This run uses the ASAP7 PDK with modified .lib files. The gates' delay, capacitance and power values were changed, so the results differ from those of the original ASAP7. The other PDK files (.lef, .gds, wire RC) are unchanged.

`config.mk`:
```
export PLATFORM = asap7
export DESIGN_NAME = dma_copy_ctrl
export DESIGN_NICKNAME = d
export VERILOG_FILES = /design/src/rtl/dma_pkg.sv /design/src/rtl/dma_copy_ctrl.sv
export SDC_FILE = /design/constraint.sdc
export NUM_CORES = 1
export LEC_CHECK = 0
export ABC_AREA = 1
export BC_NLDM_LIB_FILES = /design/modified/asap7sc7p5t_AO_RVT_FF_nldm_211120.lib /design/modified/asap7sc7p5t_INVBUF_RVT_FF_nldm_220122.lib /design/modified/asap7sc7p5t_OA_RVT_FF_nldm_211120.lib /design/modified/asap7sc7p5t_SIMPLE_RVT_FF_nldm_211120.lib /design/modified/asap7sc7p5t_SEQ_RVT_FF_nldm_220123.lib
export BUFFER_PORTS_ARGS = -buffer_cell BUFx2_ASAP7_75t_R
export CORE_UTILIZATION = 61
export CORNER = BC
export DETAILED_ROUTE_END_ITERATION = 8
export PLACE_DENSITY = 0.95
export SLEW_MARGIN = 30
export SYNTH_ARGS = -nofsm -noshare
export SYNTH_HDL_FRONTEND = slang
export SYNTH_SLANG_ARGS = --single-unit
```
`constraint.sdc`:
```
# times in ps, capacitances in fF
create_clock -name clk -period 885 [get_ports clk]
set_input_delay 177 -clock clk [delete_from_list [all_inputs] [get_ports clk]]
set_output_delay 177 -clock clk [all_outputs]
set_load 0.5 [all_outputs]
```
`src/rtl/dma_pkg.sv`:
```
// Shared widths, FSM state encoding and range check for the DMA copy sequencer.
package dma_pkg;
  localparam int DATA_W    = 32;
  localparam int ADDR_W    = 8;
  localparam int MEM_DEPTH = 192;

  typedef enum logic [2:0] {
    IDLE,
    CHECK,
    READ,
    WAIT,
    WRITE,
    DONE
  } dma_state_e;

  // One extra bit so base+cnt cannot wrap before the compare against the memory depth.
  function automatic logic range_bad(input logic [ADDR_W-1:0] base,
                                     input logic [ADDR_W-1:0] cnt);
    logic [ADDR_W:0] end_v;
    end_v = {1'b0, base} + {1'b0, cnt};
    return end_v > (ADDR_W+1)'(MEM_DEPTH);
  endfunction
endpackage

```
`src/rtl/dma_copy_ctrl.sv`:
```
// Single-channel DMA word copier owning the shared memory port; all outputs registered.
// Optional block fill is enabled with the DMA_FILL_EN macro.
//
// state | meaning
// IDLE  | waiting for start; err/words_done hold last result
// CHECK | zero-length and range check of latched config
// READ  | source address presented, mem_wr=0
// WAIT  | read data arrives, captured at end of cycle
// WRITE | destination write; pointers and count advance
// DONE  | one-cycle done pulse, busy low
module dma_copy_ctrl
  import dma_pkg::*;
(
  input  logic              clk,
  input  logic              rst_n,
  input  logic              start,
  input  logic [ADDR_W-1:0] src_addr,
  input  logic [ADDR_W-1:0] dst_addr,
  input  logic [ADDR_W-1:0] len,
  input  logic              abort,
`ifdef DMA_FILL_EN
  input  logic              fill_mode,
  input  logic [DATA_W-1:0] fill_value,
`endif
  output logic              busy,
  output logic              done,
  output logic              err,
  output logic [ADDR_W-1:0] words_done,
  output logic              mem_wr,
  output logic [ADDR_W-1:0] mem_addr,
  output logic [DATA_W-1:0] mem_wdata,
  input  logic [DATA_W-1:0] mem_rdata
);

  logic              fill_req;
  logic [DATA_W-1:0] fill_val;

`ifdef DMA_FILL_EN
  assign fill_req = fill_mode;
  assign fill_val = fill_value;
`else
  assign fill_req = 1'b0;
  assign fill_val = '0;
`endif

  dma_state_e        state_q, state_d;
  logic [ADDR_W-1:0] src_q, src_d;
  logic [ADDR_W-1:0] dst_q, dst_d;
  logic [ADDR_W-1:0] len_q, len_d;
  logic              fill_q, fill_d;
  logic [DATA_W-1:0] fill_val_q, fill_val_d;
  logic [ADDR_W-1:0] words_q, words_d;
  logic              err_q, err_d;
  logic              busy_q, busy_d;
  logic              done_q, done_d;
  logic              wr_q, wr_d;
  logic [ADDR_W-1:0] addr_q, addr_d;
  logic [DATA_W-1:0] wdata_q, wdata_d;
  logic              cfg_bad;

  // Fill never reads, so only the destination range matters there.
  assign cfg_bad = range_bad(dst_q, len_q) || (!fill_q && range_bad(src_q, len_q));

  always_comb begin
    state_d    = state_q;
    src_d      = src_q;
    dst_d      = dst_q;
    len_d      = len_q;
    fill_d     = fill_q;
    fill_val_d = fill_val_q;
    words_d    = words_q;
    err_d      = err_q;
    wdata_d    = wdata_q;

    unique case (state_q)
      IDLE: begin
        if (start) begin
          src_d      = src_addr;
          dst_d      = dst_addr;
          len_d      = len;
          fill_d     = fill_req;
          fill_val_d = fill_val;
          words_d    = '0;
          err_d      = 1'b0;
          state_d    = CHECK;
        end
      end
      CHECK: begin
        if (abort) begin
          err_d   = 1'b1;
          state_d = DONE;
        end else if (len_q == '0) begin
          state_d = DONE;
        end else if (cfg_bad) begin
          err_d   = 1'b1;
          state_d = DONE;
        end else begin
          state_d = fill_q ? WRITE : READ;
        end
      end
      READ: begin
        if (abort) begin
          err_d   = 1'b1;
          state_d = DONE;
        end else begin
          state_d = WAIT;
        end
      end
      WAIT: begin
        if (abort) begin
          err_d   = 1'b1;
          state_d = DONE;
        end else begin
          wdata_d = mem_rdata;
          state_d = WRITE;
        end
      end
      WRITE: begin
        src_d   = src_q + 1'b1;
        dst_d   = dst_q + 1'b1;
        words_d = words_q + 1'b1;
        if (abort) begin
          err_d   = 1'b1;
          state_d = DONE;
        end else if (words_d == len_q) begin
          state_d = DONE;
        end else begin
          state_d = fill_q ? WRITE : READ;
        end
      end
      DONE: begin
        state_d = IDLE;
      end
      default: begin
        state_d = IDLE;
      end
    endcase

    busy_d = (state_d == CHECK) || (state_d == READ) ||
             (state_d == WAIT)  || (state_d == WRITE);
    done_d = (state_d == DONE);
    wr_d   = (state_d == WRITE);

    addr_d = addr_q;
    if (state_d == READ) begin
      addr_d = src_d;
    end else if (state_d == WRITE) begin
      addr_d = dst_d;
    end

    if (state_d == WRITE && fill_q) begin
      wdata_d = fill_val_q;
    end
  end

  always_ff @(posedge clk) begin
    if (!rst_n) begin
      state_q    <= IDLE;
      src_q      <= '0;
      dst_q      <= '0;
      len_q      <= '0;
      fill_q     <= 1'b0;
      fill_val_q <= '0;
      words_q    <= '0;
      err_q      <= 1'b0;
      busy_q     <= 1'b0;
      done_q     <= 1'b0;
      wr_q       <= 1'b0;
      addr_q     <= '0;
      wdata_q    <= '0;
    end else begin
      state_q    <= state_d;
      src_q      <= src_d;
      dst_q      <= dst_d;
      len_q      <= len_d;
      fill_q     <= fill_d;
      fill_val_q <= fill_val_d;
      words_q    <= words_d;
      err_q      <= err_d;
      busy_q     <= busy_d;
      done_q     <= done_d;
      wr_q       <= wr_d;
      addr_q     <= addr_d;
      wdata_q    <= wdata_d;
    end
  end

  assign busy       = busy_q;
  assign done       = done_q;
  assign err        = err_q;
  assign words_done = words_q;
  assign mem_wr     = wr_q;
  assign mem_addr   = addr_q;
  assign mem_wdata  = wdata_q;

endmodule

```
`asap7_excerpts/config.mk`:
```
# From asap7/config.mk (excerpt)
# The design's config.mk overrides what is set with ?=.
export DONT_USE_CELLS          = *x1p*_ASAP7* *xp*_ASAP7*
export DONT_USE_CELLS          += SDF* ICG*
export IO_PLACER_H             ?= M4
export IO_PLACER_V             ?= M5
export PLACE_DENSITY ?= 0.60
export MIN_ROUTING_LAYER       ?= M2
export MIN_CLK_ROUTING_LAYER   ?= M4
export MAX_ROUTING_LAYER       ?= M7
```
`asap7_excerpts/tech.lef`:
```
# From asap7/lef/asap7_tech_1x_201209.lef (excerpt)
LAYER M2
  TYPE ROUTING ;
  DIRECTION HORIZONTAL ;
  WIDTH 0.018 ;
  PITCH 0.045 0.036 ;
END M2
LAYER M3
  TYPE ROUTING ;
  DIRECTION VERTICAL ;
  PITCH 0.036 ;
  WIDTH 0.018 ;
END M3
LAYER M4
  TYPE ROUTING ;
  DIRECTION HORIZONTAL ;
  PITCH 0.048 ;
  WIDTH 0.024 ;
END M4
LAYER M5
  TYPE ROUTING ;
  DIRECTION VERTICAL ;
  PITCH 0.048 ;
  WIDTH 0.024 ;
END M5
LAYER M6
  TYPE ROUTING ;
  DIRECTION HORIZONTAL ;
  PITCH 0.064 ;
  WIDTH 0.032 ;
END M6
LAYER M7
  TYPE ROUTING ;
  DIRECTION VERTICAL ;
  PITCH 0.064 ;
  WIDTH 0.032 ;
  TYPE ROUTING ;
  DIRECTION VERTICAL ;
END M7
# From asap7/lef/asap7sc7p5t_28_R_1x_220121a.lef (excerpt)
SITE asap7sc7p5t
  CLASS CORE ;
  SIZE 0.054 BY 0.270 ;
END asap7sc7p5t
```
`asap7_excerpts/setRC.tcl`:
```
# From asap7/setRC.tcl (excerpt)
# kohm/um and fF/um, for estimates until the routed wires are extracted.
set_layer_rc -layer M2 -resistance 4.62311E-02 -capacitance 1.84542E-01
set_layer_rc -layer M3 -resistance 3.63251E-02 -capacitance 1.53955E-01
set_layer_rc -layer M4 -resistance 2.03083E-02 -capacitance 1.89434E-01
set_layer_rc -layer M5 -resistance 1.93005E-02 -capacitance 1.71593E-01
set_layer_rc -layer M6 -resistance 1.18619E-02 -capacitance 1.76146E-01
set_layer_rc -layer M7 -resistance 1.25311E-02 -capacitance 1.47030E-01
set_wire_rc -signal -resistance 3.23151E-02 -capacitance 1.73323E-01
set_wire_rc -clock -resistance 5.13971E-02 -capacitance 1.44549E-01
```
`asap7_excerpts/modified/cells.lib`:
```
/* modified .lib: these are not the original PDK's values */
/* Excerpt of the modified library that the flow read. It holds, for a selection of cell families,
   the type with the most total area after synthesis (run 1). It also covers part of the worst setup
   path after layout (run 1). Some of that path's arcs have their delay table, with only the index
   points near the path's slews and loads. Where several tables fit an arc's edges, the slowest sets
   its delay; tables that set no delay on this path are left out. Further tables are examples, with
   their first few index points only. All files have the units and conditions of the first.
   Everything else is left out. */
/* /design/modified/asap7sc7p5t_AO_RVT_FF_nldm_211120.lib (modified) */
library (asap7sc7p5t_AO_RVT_FF_nldm_211120) {
  delay_model : table_lookup;
  capacitive_load_unit (1,ff);
  leakage_power_unit : "1pW";
  time_unit : "1ps";
  voltage_unit : "1V";
  input_threshold_pct_fall : 50;
  input_threshold_pct_rise : 50;
  nom_voltage : 0.77;
  output_threshold_pct_fall : 50;
  output_threshold_pct_rise : 50;
  slew_lower_threshold_pct_fall : 10;
  slew_lower_threshold_pct_rise : 10;
  slew_upper_threshold_pct_fall : 90;
  slew_upper_threshold_pct_rise : 90;
  lu_table_template (delay_template_7x7_x1) {
    variable_1 : input_net_transition;
    variable_2 : total_output_net_capacitance;
  }
  cell (AO21x1_ASAP7_75t_R) {
    area : 0.08748;
    pin (Y) {
      direction : output;
      function : "(A1 * A2) + (B)";
      timing () {
        related_pin : "A1";
        timing_sense : positive_unate;
        timing_type : combinational;
        cell_fall (delay_template_7x7_x1) {
          index_1 ("5, 10");
          index_2 ("0.72, 1.44, 2.88");
          values ( \
            "12.974, 14.9614, 18.4039", \
            "14.3321, 16.3184, 19.7654" \
          );
        }
      }
    }
    pin (A1) {
      direction : input;
      capacitance : 0.589008;
      rise_capacitance : 0.589008;
      fall_capacitance : 0.581017;
    }
    pin (A2) {
      direction : input;
      capacitance : 0.602464;
      rise_capacitance : 0.602464;
      fall_capacitance : 0.602301;
    }
    pin (B) {
      direction : input;
      capacitance : 0.60274;
      rise_capacitance : 0.595477;
      fall_capacitance : 0.60274;
    }
  }
  cell (AOI21x1_ASAP7_75t_R) {
    area : 0.11664;
    leakage_power () {
      value : 173.704;
    }
    pin (Y) {
      direction : output;
      function : "(!A1 * !B) + (!A2 * !B)";
    }
    pin (A1) {
      direction : input;
      capacitance : 1.1778;
      rise_capacitance : 1.16212;
      fall_capacitance : 1.1778;
    }
    pin (A2) {
      direction : input;
      capacitance : 1.03528;
      rise_capacitance : 1.0344;
      fall_capacitance : 1.03528;
    }
    pin (B) {
      direction : input;
      capacitance : 1.17954;
      rise_capacitance : 1.17954;
      fall_capacitance : 1.17717;
    }
  }
}
/* /design/modified/asap7sc7p5t_INVBUF_RVT_FF_nldm_220122.lib (modified) */
library (asap7sc7p5t_INVBUF_RVT_FF_nldm_211120) {
  lu_table_template (delay_template_7x7_x1) {
    variable_1 : input_net_transition;
    variable_2 : total_output_net_capacitance;
  }
  cell (BUFx2_ASAP7_75t_R) {
    area : 0.0729;
    leakage_power () {
      value : 213.967;
    }
    pin (Y) {
      direction : output;
      function : "A";
      timing () {
        related_pin : "A";
        timing_sense : positive_unate;
        timing_type : combinational;
        cell_rise (delay_template_7x7_x1) {
          index_1 ("5, 10, 20");
          index_2 ("1.44, 2.88, 5.76");
          values ( \
            "13.3463, 15.7516, 20.0168", \
            "14.95, 17.3492, 21.6169", \
            "17.792, 20.1762, 24.4331" \
          );
        }
      }
    }
    pin (A) {
      direction : input;
      capacitance : 0.652057;
      rise_capacitance : 0.652057;
      fall_capacitance : 0.651678;
    }
  }
  cell (INVx1_ASAP7_75t_R) {
    area : 0.04374;
    leakage_power () {
      value : 52.1859;
    }
    pin (Y) {
      direction : output;
      function : "!A";
      timing () {
        related_pin : "A";
        timing_sense : negative_unate;
        timing_type : combinational;
        cell_rise (delay_template_7x7_x1) {
          index_1 ("5, 10, 20, 40, 80");
          index_2 ("0.72, 1.44");
          values ( \
            "5.14806, 7.10554", \
            "6.61307, 8.77241", \
            "8.68634, 11.5546", \
            "11.5826, 15.3862", \
            "15.5679, 20.7902" \
          );
        }
      }
    }
    pin (A) {
      direction : input;
      capacitance : 0.55381;
      rise_capacitance : 0.553779;
      fall_capacitance : 0.55381;
    }
  }
}
/* /design/modified/asap7sc7p5t_OA_RVT_FF_nldm_211120.lib (modified) */
library (asap7sc7p5t_OA_RVT_FF_nldm_211120) {
  lu_table_template (delay_template_7x7_x1) {
    variable_1 : input_net_transition;
    variable_2 : total_output_net_capacitance;
  }
  power_lut_template (power_template_7x7_x1) {
    variable_1 : input_transition_time;
    variable_2 : total_output_net_capacitance;
  }
  cell (OA21x2_ASAP7_75t_R) {
    area : 0.10206;
    leakage_power () {
      value : 147.991;
    }
    pin (Y) {
      direction : output;
      function : "(A1 * B) + (A2 * B)";
      internal_power () {
        related_pin : "B";
        when : "(!A1 * A2)";
        rise_power (power_template_7x7_x1) {
          index_1 ("5, 10");
          index_2 ("1.44, 2.88, 5.76");
          values ( \
            "0.33165, 0.346998, 0.364101", \
            "0.322638, 0.336968, 0.35498" \
          );
        }
      }
    }
    pin (A1) {
      direction : input;
      capacitance : 0.698743;
      rise_capacitance : 0.689436;
      fall_capacitance : 0.698743;
    }
    pin (A2) {
      direction : input;
      capacitance : 0.732794;
      rise_capacitance : 0.732794;
      fall_capacitance : 0.732716;
    }
    pin (B) {
      direction : input;
      capacitance : 0.719043;
      rise_capacitance : 0.719043;
      fall_capacitance : 0.711055;
    }
  }
  cell (OA22x2_ASAP7_75t_R) {
    area : 0.1458;
    pin (Y) {
      direction : output;
      function : "(A1 * B1) + (A1 * B2) + (A2 * B1) + (A2 * B2)";
      timing () {
        related_pin : "B1";
        timing_sense : positive_unate;
        timing_type : combinational;
        when : "(A1 * A2 * !B2)";
        cell_fall (delay_template_7x7_x1) {
          index_1 ("5, 10");
          index_2 ("1.44, 2.88, 5.76");
          values ( \
            "17.1812, 19.4684, 23.2489", \
            "18.2203, 20.5101, 24.2942" \
          );
        }
      }
    }
    pin (A1) {
      direction : input;
      capacitance : 0.69022;
      rise_capacitance : 0.681581;
      fall_capacitance : 0.69022;
    }
    pin (A2) {
      direction : input;
      capacitance : 0.734038;
      rise_capacitance : 0.733695;
      fall_capacitance : 0.734038;
    }
    pin (B1) {
      direction : input;
      capacitance : 0.636419;
      rise_capacitance : 0.636419;
      fall_capacitance : 0.63603;
    }
    pin (B2) {
      direction : input;
      capacitance : 0.698573;
      rise_capacitance : 0.698573;
      fall_capacitance : 0.691132;
    }
  }
}
/* /design/modified/asap7sc7p5t_SIMPLE_RVT_FF_nldm_211120.lib (modified) */
library (asap7sc7p5t_SIMPLE_RVT_FF_nldm_250407) {
  lu_table_template (delay_template_7x7) {
    variable_1 : input_net_transition;
    variable_2 : total_output_net_capacitance;
  }
  power_lut_template (power_template_7x7) {
    variable_1 : input_transition_time;
    variable_2 : total_output_net_capacitance;
  }
  cell (AND2x2_ASAP7_75t_R) {
    area : 0.08748;
    cell_leakage_power : 123.376;
    leakage_power () {
      value : 123.376;
    }
    pin (Y) {
      direction : output;
      function : "(A * B)";
    }
    pin (A) {
      direction : input;
      capacitance : 0.62208;
      rise_capacitance : 0.62208;
      fall_capacitance : 0.60966;
    }
    pin (B) {
      direction : input;
      capacitance : 0.634712;
      rise_capacitance : 0.633753;
      fall_capacitance : 0.634712;
    }
  }
  cell (AND3x1_ASAP7_75t_R) {
    area : 0.08748;
    pin (Y) {
      direction : output;
      function : "(A * B * C)";
      timing () {
        related_pin : "A";
        timing_sense : positive_unate;
        timing_type : combinational;
        cell_fall (delay_template_7x7) {
          index_1 ("5, 10, 20");
          index_2 ("0.72, 1.44, 2.88");
          values ( \
            "7.08237, 8.40489, 10.8118", \
            "8.18871, 9.51075, 11.9293", \
            "9.85092, 11.2211, 13.6809" \
          );
        }
      }
    }
    pin (A) {
      direction : input;
      capacitance : 0.718654;
      rise_capacitance : 0.717664;
      fall_capacitance : 0.718654;
    }
    pin (B) {
      direction : input;
      capacitance : 0.673692;
      rise_capacitance : 0.673692;
      fall_capacitance : 0.661404;
    }
    pin (C) {
      direction : input;
      capacitance : 0.709959;
      rise_capacitance : 0.709959;
      fall_capacitance : 0.696826;
    }
  }
  cell (FAx1_ASAP7_75t_R) {
    area : 0.20412;
    cell_leakage_power : 216.691;
    leakage_power () {
      value : 216.691;
    }
    pin (CON) {
      direction : output;
      function : "(!A * !B) + (!A * !CI) + (!B * !CI)";
      timing () {
        related_pin : "CI";
        timing_sense : negative_unate;
        timing_type : combinational;
        when : "(!A * B)";
        cell_rise (delay_template_7x7) {
          index_1 ("5, 10");
          index_2 ("0.72, 1.44");
          values ( \
            "13.4748, 17.357", \
            "14.9002, 18.8075" \
          );
        }
      }
    }
    pin (SN) {
      direction : output;
      function : "(A * B * !CI) + (A * !B * CI) + (!A * B * CI) + (!A * !B * !CI)";
    }
    pin (A) {
      direction : input;
      capacitance : 1.51203;
      rise_capacitance : 1.51203;
      fall_capacitance : 1.51064;
    }
    pin (B) {
      direction : input;
      capacitance : 1.65907;
      rise_capacitance : 1.65665;
      fall_capacitance : 1.65907;
    }
    pin (CI) {
      direction : input;
      capacitance : 1.22195;
      rise_capacitance : 1.22029;
      fall_capacitance : 1.22195;
    }
  }
  cell (NAND2x1_ASAP7_75t_R) {
    area : 0.08748;
    cell_leakage_power : 113.185;
    leakage_power () {
      value : 113.185;
    }
    pin (Y) {
      direction : output;
      function : "(!A) + (!B)";
      internal_power () {
        related_pin : "B";
        rise_power (power_template_7x7) {
          index_1 ("5, 10");
          index_2 ("0.72, 1.44, 2.88");
          values ( \
            "0.31338, 0.342626, 0.369385", \
            "0.285821, 0.311195, 0.340708" \
          );
        }
      }
    }
    pin (A) {
      direction : input;
      capacitance : 1.07898;
      rise_capacitance : 1.07898;
      fall_capacitance : 1.04531;
    }
    pin (B) {
      direction : input;
      capacitance : 1.08055;
      rise_capacitance : 1.07894;
      fall_capacitance : 1.08055;
    }
  }
  cell (NAND2x2_ASAP7_75t_R) {
    area : 0.1458;
    pin (Y) {
      direction : output;
      function : "(!A) + (!B)";
      timing () {
        related_pin : "B";
        timing_sense : negative_unate;
        timing_type : combinational;
        cell_fall (delay_template_7x7) {
          index_1 ("20, 40");
          index_2 ("11.52, 23.04, 46.08, 92.16");
          values ( \
            "13.923, 22.0136, 38.1144, 70.2896", \
            "17.635, 26.2764, 42.4103, 74.6352" \
          );
        }
      }
    }
    pin (A) {
      direction : input;
      capacitance : 2.09909;
      rise_capacitance : 2.09909;
      fall_capacitance : 2.03619;
    }
    pin (B) {
      direction : input;
      capacitance : 2.22176;
      rise_capacitance : 2.21795;
      fall_capacitance : 2.22176;
    }
  }
  cell (NOR2x1_ASAP7_75t_R) {
    area : 0.08748;
    cell_leakage_power : 84.8649;
    leakage_power () {
      value : 84.8649;
    }
    pin (Y) {
      direction : output;
      function : "(!A * !B)";
      timing () {
        related_pin : "B";
        timing_sense : negative_unate;
        timing_type : combinational;
        cell_fall (delay_template_7x7) {
          index_1 ("5, 10, 20, 40");
          index_2 ("0.72, 1.44, 2.88");
          values ( \
            "4.72696, 6.22214, 9.07002", \
            "5.81687, 7.4393, 10.3149", \
            "7.22444, 9.36973, 12.8004", \
            "9.11528, 11.9039, 16.4061" \
          );
        }
      }
    }
    pin (A) {
      direction : input;
      capacitance : 1.24196;
      rise_capacitance : 1.20013;
      fall_capacitance : 1.24196;
    }
    pin (B) {
      direction : input;
      capacitance : 1.25878;
      rise_capacitance : 1.25878;
      fall_capacitance : 1.25654;
    }
  }
  cell (OR4x1_ASAP7_75t_R) {
    area : 0.10206;
    cell_leakage_power : 150.921;
    leakage_power () {
      value : 150.921;
    }
    pin (Y) {
      direction : output;
      function : "(A) + (B) + (C) + (D)";
      timing () {
        related_pin : "A";
        timing_sense : positive_unate;
        timing_type : combinational;
        cell_rise (delay_template_7x7) {
          index_1 ("5, 10");
          index_2 ("0.72, 1.44");
          values ( \
            "6.54492, 7.89626", \
            "7.48007, 8.83305" \
          );
        }
      }
    }
    pin (A) {
      direction : input;
      capacitance : 0.525544;
      rise_capacitance : 0.525544;
      fall_capacitance : 0.524304;
    }
    pin (B) {
      direction : input;
      capacitance : 0.490916;
      rise_capacitance : 0.481715;
      fall_capacitance : 0.490916;
    }
    pin (C) {
      direction : input;
      capacitance : 0.489867;
      rise_capacitance : 0.479733;
      fall_capacitance : 0.489867;
    }
    pin (D) {
      direction : input;
      capacitance : 0.504354;
      rise_capacitance : 0.493336;
      fall_capacitance : 0.504354;
    }
  }
  cell (XOR2x2_ASAP7_75t_R) {
    area : 0.16038;
    cell_leakage_power : 305.977;
    leakage_power () {
      value : 305.977;
    }
    pin (Y) {
      direction : output;
      function : "(A * !B) + (!A * B)";
      timing () {
        related_pin : "A";
        timing_sense : non_unate;
        timing_type : combinational;
        cell_rise (delay_template_7x7) {
          index_1 ("5, 10, 20");
          index_2 ("1.44, 2.88, 5.76");
          values ( \
            "20.6544, 22.966, 26.901", \
            "21.9664, 24.2817, 28.2159", \
            "24.2481, 26.5654, 30.502" \
          );
        }
      }
    }
    pin (A) {
      direction : input;
      capacitance : 0.85641;
      rise_capacitance : 0.790098;
      fall_capacitance : 0.85641;
    }
    pin (B) {
      direction : input;
      capacitance : 0.930296;
      rise_capacitance : 0.930296;
      fall_capacitance : 0.924672;
    }
  }
}
/* /design/modified/asap7sc7p5t_SEQ_RVT_FF_nldm_220123.lib (modified) */
library (asap7sc7p5t_SEQ_RVT_FF_nldm_220123) {
  lu_table_template (delay_template_7x7) {
    variable_1 : input_net_transition;
    variable_2 : total_output_net_capacitance;
  }
  power_lut_template (passive_power_template_7x1) {
    variable_1 : input_transition_time;
  }
  cell (DFFHQNx1_ASAP7_75t_R) {
    area : 0.2916;
    leakage_power () {
      value : 298.382;
    }
    pin (QN) {
      direction : output;
      function : "IQN";
      timing () {
        related_pin : "CLK";
        timing_sense : non_unate;
        timing_type : rising_edge;
        cell_rise (delay_template_7x7) {
          index_1 ("20, 40, 80");
          index_2 ("5.76, 11.52");
          values ( \
            "37.9364, 48.7871", \
            "40.4584, 51.3091", \
            "43.7403, 54.5839" \
          );
        }
      }
    }
    pin (CLK) {
      direction : input;
      capacitance : 0.438488;
      rise_capacitance : 0.434657;
      fall_capacitance : 0.438488;
      internal_power () {
        when : "(!D * !QN)";
        fall_power (passive_power_template_7x1) {
          index_1 ("5, 10");
          values ( \
            "0.883225, 0.876096" \
          );
        }
      }
    }
    pin (D) {
      direction : input;
      capacitance : 0.521934;
      rise_capacitance : 0.521934;
      fall_capacitance : 0.520175;
    }
    ff (IQN,IQNN) {
      clocked_on : "CLK";
      next_state : "!D";
    }
  }
}
```
The following results are with the modified .lib, not the original.
# Use of the excerpt's cells after synthesis (run 1)
# synth_cell_usage
cell_type	n	area_um2
DFFHQNx1	79	23.036
OA21x2	90	9.185
NAND2x1	100	8.748
INVx1	94	4.112
NOR2x1	35	3.062
AND2x2	29	2.537
AOI21x1	21	2.449
AND3x1	17	1.487
XOR2x2	9	1.443
AO21x1	15	1.312
BUFx2	18	1.312
OR4x1	9	0.919
NAND2x2	4	0.583
FAx1	2	0.408
OA22x2	1	0.146
types not in the excerpt (22)	91	12.714
total	614	73.454

# Slew, load and delay along the final worst setup path (run 1)
# Loads are pin plus wire capacitance. Wire resistance can move a delay away from a plain table lookup.
# layout_path_start
path_kind	flip-flop to flip-flop
launch_clock_arrival_ps	50.5
# layout_path_arcs
cell_type	arc	edge_in_out	input_wire_delay_ps	input_transition_ps	load_fF	arc_delay_ps
DFFHQNx1	CLK->QN	rise->rise	0.0	20.8	7.57	41.0
INVx1	A->Y	rise->fall	0.8	36.9	4.58	22.7
NAND2x1	B->Y	fall->rise	0.3	31.5	1.49	10.6
OA21x2	B->Y	rise->rise	0.1	12.0	1.18	15.5
NAND2x1	A->Y	rise->fall	0.1	8.0	2.03	6.1
AO21x1	A1->Y	fall->fall	0.2	8.5	0.91	14.4
AND3x1	A->Y	fall->fall	0.1	7.5	0.76	7.7
OA22x2	B1->Y	fall->fall	0.1	4.5	1.29	16.8
FAx1	CI->CON	fall->rise	0.1	7.8	1.29	17.3
FAx1	CI->SN	rise->fall	0.1	30.9	0.63	32.1
INVx1	A->Y	fall->rise	0.0	21.8	1.31	11.3
NOR2x1	B->Y	rise->fall	0.1	13.6	1.11	7.3
NAND2x1	A->Y	fall->rise	0.1	12.7	1.26	8.1
NAND2x1	B->Y	rise->fall	0.1	9.4	1.89	6.0
INVx1	A->Y	fall->rise	0.1	8.3	1.40	8.0
NAND3x1	C->Y	rise->fall	0.1	10.8	1.21	6.0
NAND2x1	B->Y	fall->rise	0.1	8.3	3.09	9.4
AND2x2	B->Y	rise->rise	0.4	17.1	16.54	26.0
NAND2x2	B->Y	rise->fall	2.3	39.5	24.46	26.4
NAND2x1	B->Y	fall->rise	1.2	45.0	1.18	11.3
NAND2x1	B->Y	rise->fall	0.1	12.7	1.46	5.8
AOI21x1	A2->Y	fall->rise	0.3	7.6	0.77	7.6
# layout_capture
arrival_ps	374.7
required_ps	926.0
slack_ps	551.2

The following results are with the modified .lib, not the original.
==> results.json, run 1 <==
{
  "drv_slew": 0,
  "critPathMaxFanout": 16,
  "fin_tns_setup_ps": 0,
  "drt-pass1-iter-count": 4,
  "fin_worst_skew_ps": 3.45,
  "r2r-start": "len_q[2]",
  "hold_end": "mem_addr[1]",
  "die_h_um": 13.0,
  "synth_warnings": 1,
  "insertion_delay_ps": 51,
  "combPwrFrac_pct": 52.9,
  "dr_total_vias": 5558,
  "cp.required_ps": 926,
  "postCtsSetupBuffers": 0,
  "numPortBuffers": 111,
  "worstMarginPinSlew_ps": 198,
  "io_pins": 112,
  "htreeDepth": 3,
  "p_per_area_nw_per_um2": 8850,
  "synth_fp_nets": 676,
  "cts_resized": 0,
  "status": "finished clean",
  "fmax_mhz": 3000,
  "clk_pin_slew_worst_paths_ps": 21,
  "min_period_over_period_pct": 37.7,
  "fillCellCount": 561,
  "globalplace.congestion": 0.594,
  "cp-end-kind": "flip-flop",
  "initial_core_util_pct": 62.4,
  "cts-root-buf": "BUFx4",
  "critPathSlowestCell": "DFFHQNx1",
  "clk_path_buf_depth": 2,
  "p_clk_share_pct": 11.6,
  "place_inst": 776,
  "switchingPower_uw": 293,
  "rrSetupSlack_ps": 551,
  "area_growth_pct": 13.4,
  "crit_top_cell": "NAND2x1",
  "final_area_um2": 83.3,
  "p_leak_nw": 98.1,
  "rr_worst_depth": 21,
  "drv_cap": 0,
  "fin_ws_ps": 551,
  "setup_viol": 0,
  "gr-total-overflow": 0,
  "syn_area_um2": 73.5,
  "pre_cts_ws_ps": 504,
  "mostFrequentLayoutCells": "111 x BUFx2, 100 x NAND2x1, 93 x INVx1",
  "cts_buffers": 9,
  "start_kind": "flip-flop",
  "drt_first_iter_violations": 109,
  "rsz0062_at_grt": "false",
  "hold_viol": 0,
  "whs_path_depth": 3,
  "synth_top_area_share_pct": 31.4,
  "routed_wl_mm": 1.53,
  "viasPerCell": 7.02,
  "ys_types": 37,
  "final_layout_size_suffix_gt1_share_pct": 39.0,
  "path_cells": "INVx1 -> NAND2x1 -> OA21x2 -> NAND2x1 -> AO21x1 -> AND3x1 -> OA22x2 -> FAx1 -> FAx1 -> INVx1 -> NOR2x1 -> NAND2x1 -> NAND2x1 -> INVx1 -> NAND3x1 -> NAND2x1 -> AND2x2 -> NAND2x2 -> NAND2x1 -> NAND2x1 -> AOI21x1",
  "grt_max_degree": 62,
  "placed_area_um2": 81.1,
  "wl_per_cell_um": 1.94,
  "total_power_uw": 738,
  "ys_seq_elements": 79,
  "drc": 0,
  "internal_power_uw": 445,
  "relSlewSlack_pct": 38.1,
  "antenna-diode-count": 0,
  "synth_flop_cell": "DFFHQNx1",
  "layout_commonest_cell": "BUFx2",
  "ant_nets": 0,
  "fin_nets": 769,
  "die_area_um2": 168,
  "ys_async_sr_fraction_pct": 0,
  "track_usage_pct": 11.2,
  "clkSinkCount": 79,
  "hp-class": "flip-flop to flip-flop",
  "min_from": "mem_addr[1]",
  "post-dp-hpwl_mm": 1.20,
  "synth_cells": 614,
  "p_seq_share_pct": 35.4,
  "coreArea_um2": 118,
  "dieWidth_um": 13.0,
  "ys_top_cells_by_area": "DFFHQNx1 31%, OA21x2 13%, NAND2x1 12%",
  "cts_hold_buf": 0,
  "yosysSeqAreaShare_pct": 31.4,
  "period_minus_slack_ps": 334,
  "cts_tree": "done",
  "post_layout_nonfiller_instances": 792,
  "fp-row-count": 40,
  "swShare_pct": 39.7,
  "hold_ws_ps": 38.2,
  "max_stage_delay_ps": 41,
  "worstSetupPathType": "flip-flop to flip-flop",
  "grt_pass1_vias": 5387,
  "r2r_end": "mem_addr[5]",
  "syn_avg_cell_area_um2": 0.120,
  "ir_drop_mv": 4.45,
  "cp.arrival_ps": 375,
  "final_util_pct": 70.7,
  "synth_top_area_cell": "DFFHQNx1",
  "grt_pass1_wl_mm": 2.43
}
## cell families after synthesis
logic type,count (synthesis),share of synthesized area [%]
and+or+nand+nor,232,31.3
AOI/OAI and AO/OA,159,23.6
xor gates and xnor gates,14,3.06
DFF,79,31.4
adders and majority gates,4,0.913
buffers and inverters,126,9.71
## state kept, by name, indices dropped and copies added (netlist names)
name and flops:
busy 1, done 1, dst_q 8, err 1, len_q 8, mem_addr 8
mem_wdata 32, mem_wr 1, src_q 8, state_q 3, words_done 8
## how the worst max path moves through the flow
stage	depth (start not counted)	startpoint	endpoint	slack, ps
after global placement	8	abort	mem_addr[3]	457
final	21	len_q[2]	mem_addr[5]	551
after global routing	21	len_q[2]	mem_addr[3]	538
after CTS	8	abort	mem_addr[3]	553
after detailed placement	8	abort	mem_addr[3]	504
after floorplan	12	abort	mem_addr[7]	582
## cell usage after synthesis (2+ instances only)
master,number
AND2x2,29
BUFx2,18
OR5x1,2
XOR2x2,9
NAND3x1,30
OR2x2,2
OA211x2,3
MAJx2,2
AOI21x1,21
INVx1,94
NAND2x1,100
OR4x1,9
NOR2x1,35
AND3x1,17
OA21x2,90
AOI22x1,4
DFFHQNx1,79
AO221x1,4
AO21x1,15
BUFx6f,6
AO32x1,9
INVx2,2
XNOR2x2,5
NAND2x2,4
FAx1,2
AOI221x1,3
OAI21x1,8
BUFx3,3
## per-layer routing
layer / global-route usage [%] / vias to the layer above / routed length [um]
M1: - / 2180 / -
M2: 24.4 / 2843 / 521
M3: 22.3 / 426 / 732
M4: 3.16 / 109 / 174
M5: 5.07 / 0 / 105
M6: 0 / 0 / 0
M7: 0 / - / 0
## final cells by class
type / count / area, um^2 / area share, %
clock inverters: 7 / 1.34 / 1.61
clock buffers: 9 / 0.919 / 1.10
inverters: 97 / 4.32 / 5.18
repair buffers: 111 / 8.09 / 9.71
multi-input cells: 409 / 43.3 / 52.0
flip-flops and latches: 79 / 23.0 / 27.6
well taps: 80 / 2.33 / 2.80
## power by group through the flow
| stage | registers [mW] | logic, mW | clock network (mW) |
|---|---|---|---|
| after floorplan | 0.256 | 0.364 | 0 |
| after global placement | 0.267 | 0.382 | 0 |
| after detailed placement | 0.268 | 0.388 | 0 |
| after CTS | 0.261 | 0.389 | 0.0860 |
| after global routing | 0.263 | 0.405 | 0.0900 |
| final | 0.261 | 0.391 | 0.0857 |
## worst max-delay path, delay by kind of cell, from the launching register on
kind	cells	cell delay, ps
flip-flops	1	41
AND/OR/NAND/NOR	12	131
adder cells (fa/ha/maj)	2	50
AO/OA/AOI/OAI	4	54
buffers and inverters	3	42
Note: power is estimated with default switching activity, not from simulation.
==> run 2, diff against run 1 <==
CORE_UTILIZATION = 51   (was 61)
PLACE_DENSITY = 0.88   (was 0.95)
clock period = 300 ps   (was 885 ps; I/O delays follow)
The following results are with the modified .lib, not the original.
==> run 2 against run 1 <==
Effect of this change:
- utilization shrank 11 points
- clock skew grew 0.32 ps
- setup slack lost 540 ps
- wire length grew 6.6%
- register-to-register slack lost 540 ps
- die area grew 16%
- worst hold slack lost 15 ps
- sequential share of layout area shrank 0.59 points
- non-clock buffer count grew 17
- sequential power grew to 2.9 times the previous value
- critical path type unchanged
- critical endpoint is now mem_addr[3]
- highest routed layer unchanged
==> results.json, run 2 (same netlist as run 1, synthesis figures left out) <==
{
  "status": "finished clean",
  "routed_wl_mm": 1.64,
  "drt-pass1-iter-count": 4,
  "ant_nets": 0,
  "mostFrequentLayoutCells": "111 x BUFx2, 100 x NAND2x1, 95 x INVx1",
  "fin_tns_setup_ps": 0,
  "whs_path_depth": 2,
  "clk_pin_slew_worst_paths_ps": 20,
  "cp.required_ps": 343,
  "fp-row-count": 44,
  "ir_drop_mv": 7.32,
  "grt_max_degree": 39,
  "dieWidth_um": 14.0,
  "gr-total-overflow": 0,
  "grt_pass1_vias": 5496,
  "largest_register_ffs": 32,
  "clk_path_buf_depth": 2,
  "crit_top_cell": "NAND2x1",
  "viasPerCell": 6.92,
  "insertion_delay_ps": 52,
  "coreArea_um2": 142,
  "period_minus_slack_ps": 284,
  "cp_top_family": "simple AND/OR/NAND/NOR gates",
  "die_area_um2": 196,
  "fmax_mhz": 3520,
  "io_pins": 112,
  "critPathSlowestCell": "FAx1",
  "critPathMaxFanout": 8,
  "hold_viol": 0,
  "layout_commonest_cell": "BUFx2",
  "cp-end-kind": "flip-flop",
  "cts_tree": "done",
  "dr_total_vias": 5659,
  "worstMarginPinSlew_ps": 112,
  "track_usage_pct": 10.3,
  "p_per_area_nw_per_um2": 26500,
  "drv_slew": 0,
  "drv_cap": 0,
  "antenna-diode-count": 0,
  "final_util_pct": 60.1,
  "initial_core_util_pct": 51.8,
  "post-dp-hpwl_mm": 1.27,
  "p_leak_nw": 103,
  "start_kind": "flip-flop",
  "crit_buf_inv": 3,
  "cts_buffers": 9,
  "rsz0062_at_grt": "false",
  "max_stage_delay_ps": 35,
  "fin_nets": 787,
  "final_layout_size_suffix_gt1_share_pct": 40.4,
  "path_cells": "NAND2x1 -> INVx1 -> OR4x1 -> NAND2x1 -> AO21x1 -> AND3x1 -> OA22x2 -> FAx1 -> FAx1 -> INVx1 -> NOR2x1 -> NAND2x1 -> NAND2x1 -> INVx1 -> NAND3x1 -> NAND2x1 -> AND2x4 -> NAND2x2 -> NAND2x1 -> NAND2x1 -> AOI21x1",
  "drc": 0,
  "numPortBuffers": 111,
  "htreeDepth": 3,
  "path_depth": 21,
  "cts_hold_buf": 0,
  "globalplace.congestion": 0.597,
  "hp-class": "input port to flip-flop",
  "cts-root-buf": "BUFx4",
  "die_h_um": 14.0,
  "grt_pass1_wl_mm": 2.57,
  "fin_worst_skew_ps": 3.77,
  "rr_worst_depth": 21,
  "worstSetupPathType": "flip-flop to flip-flop",
  "drt_first_iter_violations": 111,
  "relSlewSlack_pct": 65.1,
  "wl_per_cell_um": 2.00,
  "area_growth_pct": 16.0,
  "min_period_over_period_pct": 94.6,
  "clkSinkCount": 79,
  "cp.arrival_ps": 326,
  "setup_viol": 0
}
## run 2: cell types whose count changed in the layout (fill, tap and decap cells not counted), moves of 2 or more
cell    delta
BUFx6f     +3
INVx5      +2
BUFx3     +14
INVx1      +2
## run 2: through the flow
step,cells,hold slack [ps],cell area (um^2),setup WS (ps),power [mW]
detailed placement,800,37.5,82.8,5.95,1.99
CTS,816,23.0,84.8,1.59,2.22
global route,818,19.5,85.2,4.28,2.31
floorplan,614,35.5,73.5,1.84,1.83
global placement,800,37.2,82.8,10.8,1.97
finish,818,23.7,85.2,16.2,2.25
## run 2: timing repair
action | CTS | global route
setup buffers | 0 | 1
endpoints found under the hold margin | 0 | 0
resized for setup | 0 | 5
setup endpoints to repair | 0 | 8
## run 2: layer usage
layer	wire, um	GRT usage (%)	share of wire, %
M2	568	21.4	35
M3	772	20.6	47
M4	222	4.68	14
M5	72	3.59	4.4
M6	0	0	0
M7	0	0	0
## run 2: layout make-up
type	count	area [um^2]
flip-flops and latches	79	23.1
repair buffers	128	9.75
clock inverters	7	1.11
multi-input cells	410	43.5
clock buffers	9	0.919
well taps	88	2.57
inverters	97	4.30
fillers	690	56.6
## run 2: worst reg2reg max path, stage by stage (launching register included)
cell      delay [ps]
DFFHQNx2          35
NAND2x1           11
INVx1              6
OR4x1             15
NAND2x1            8
AO21x1            13
AND3x1            12
OA22x2            16
FAx1              15
FAx1              35
INVx1             12
NOR2x1             7
NAND2x1            8
NAND2x1            6
INVx1              8
NAND3x1            6
NAND2x1           10
AND2x4            16
NAND2x2           13
NAND2x1           10
NAND2x1            5
AOI21x1            7
## run 2: final timing paths
kind	slack, ps	start	end
setup reg to reg	16	src_q[1]	mem_addr[3]
setup / recovery	16	src_q[1]	mem_addr[3]
hold reg to reg	38	mem_addr[6]	mem_addr[6]
hold / removal	24	mem_rdata[20]	mem_wdata[20]
## run 2: where the power goes
group | total [mW] | internal, mW | switching [mW]
Clock | 0.249 | 0.100 | 0.149
Combinational | 1.26 | 0.596 | 0.662
Sequential | 0.746 | 0.662 | 0.0845
Total | 2.25 | 1.36 | 0.896
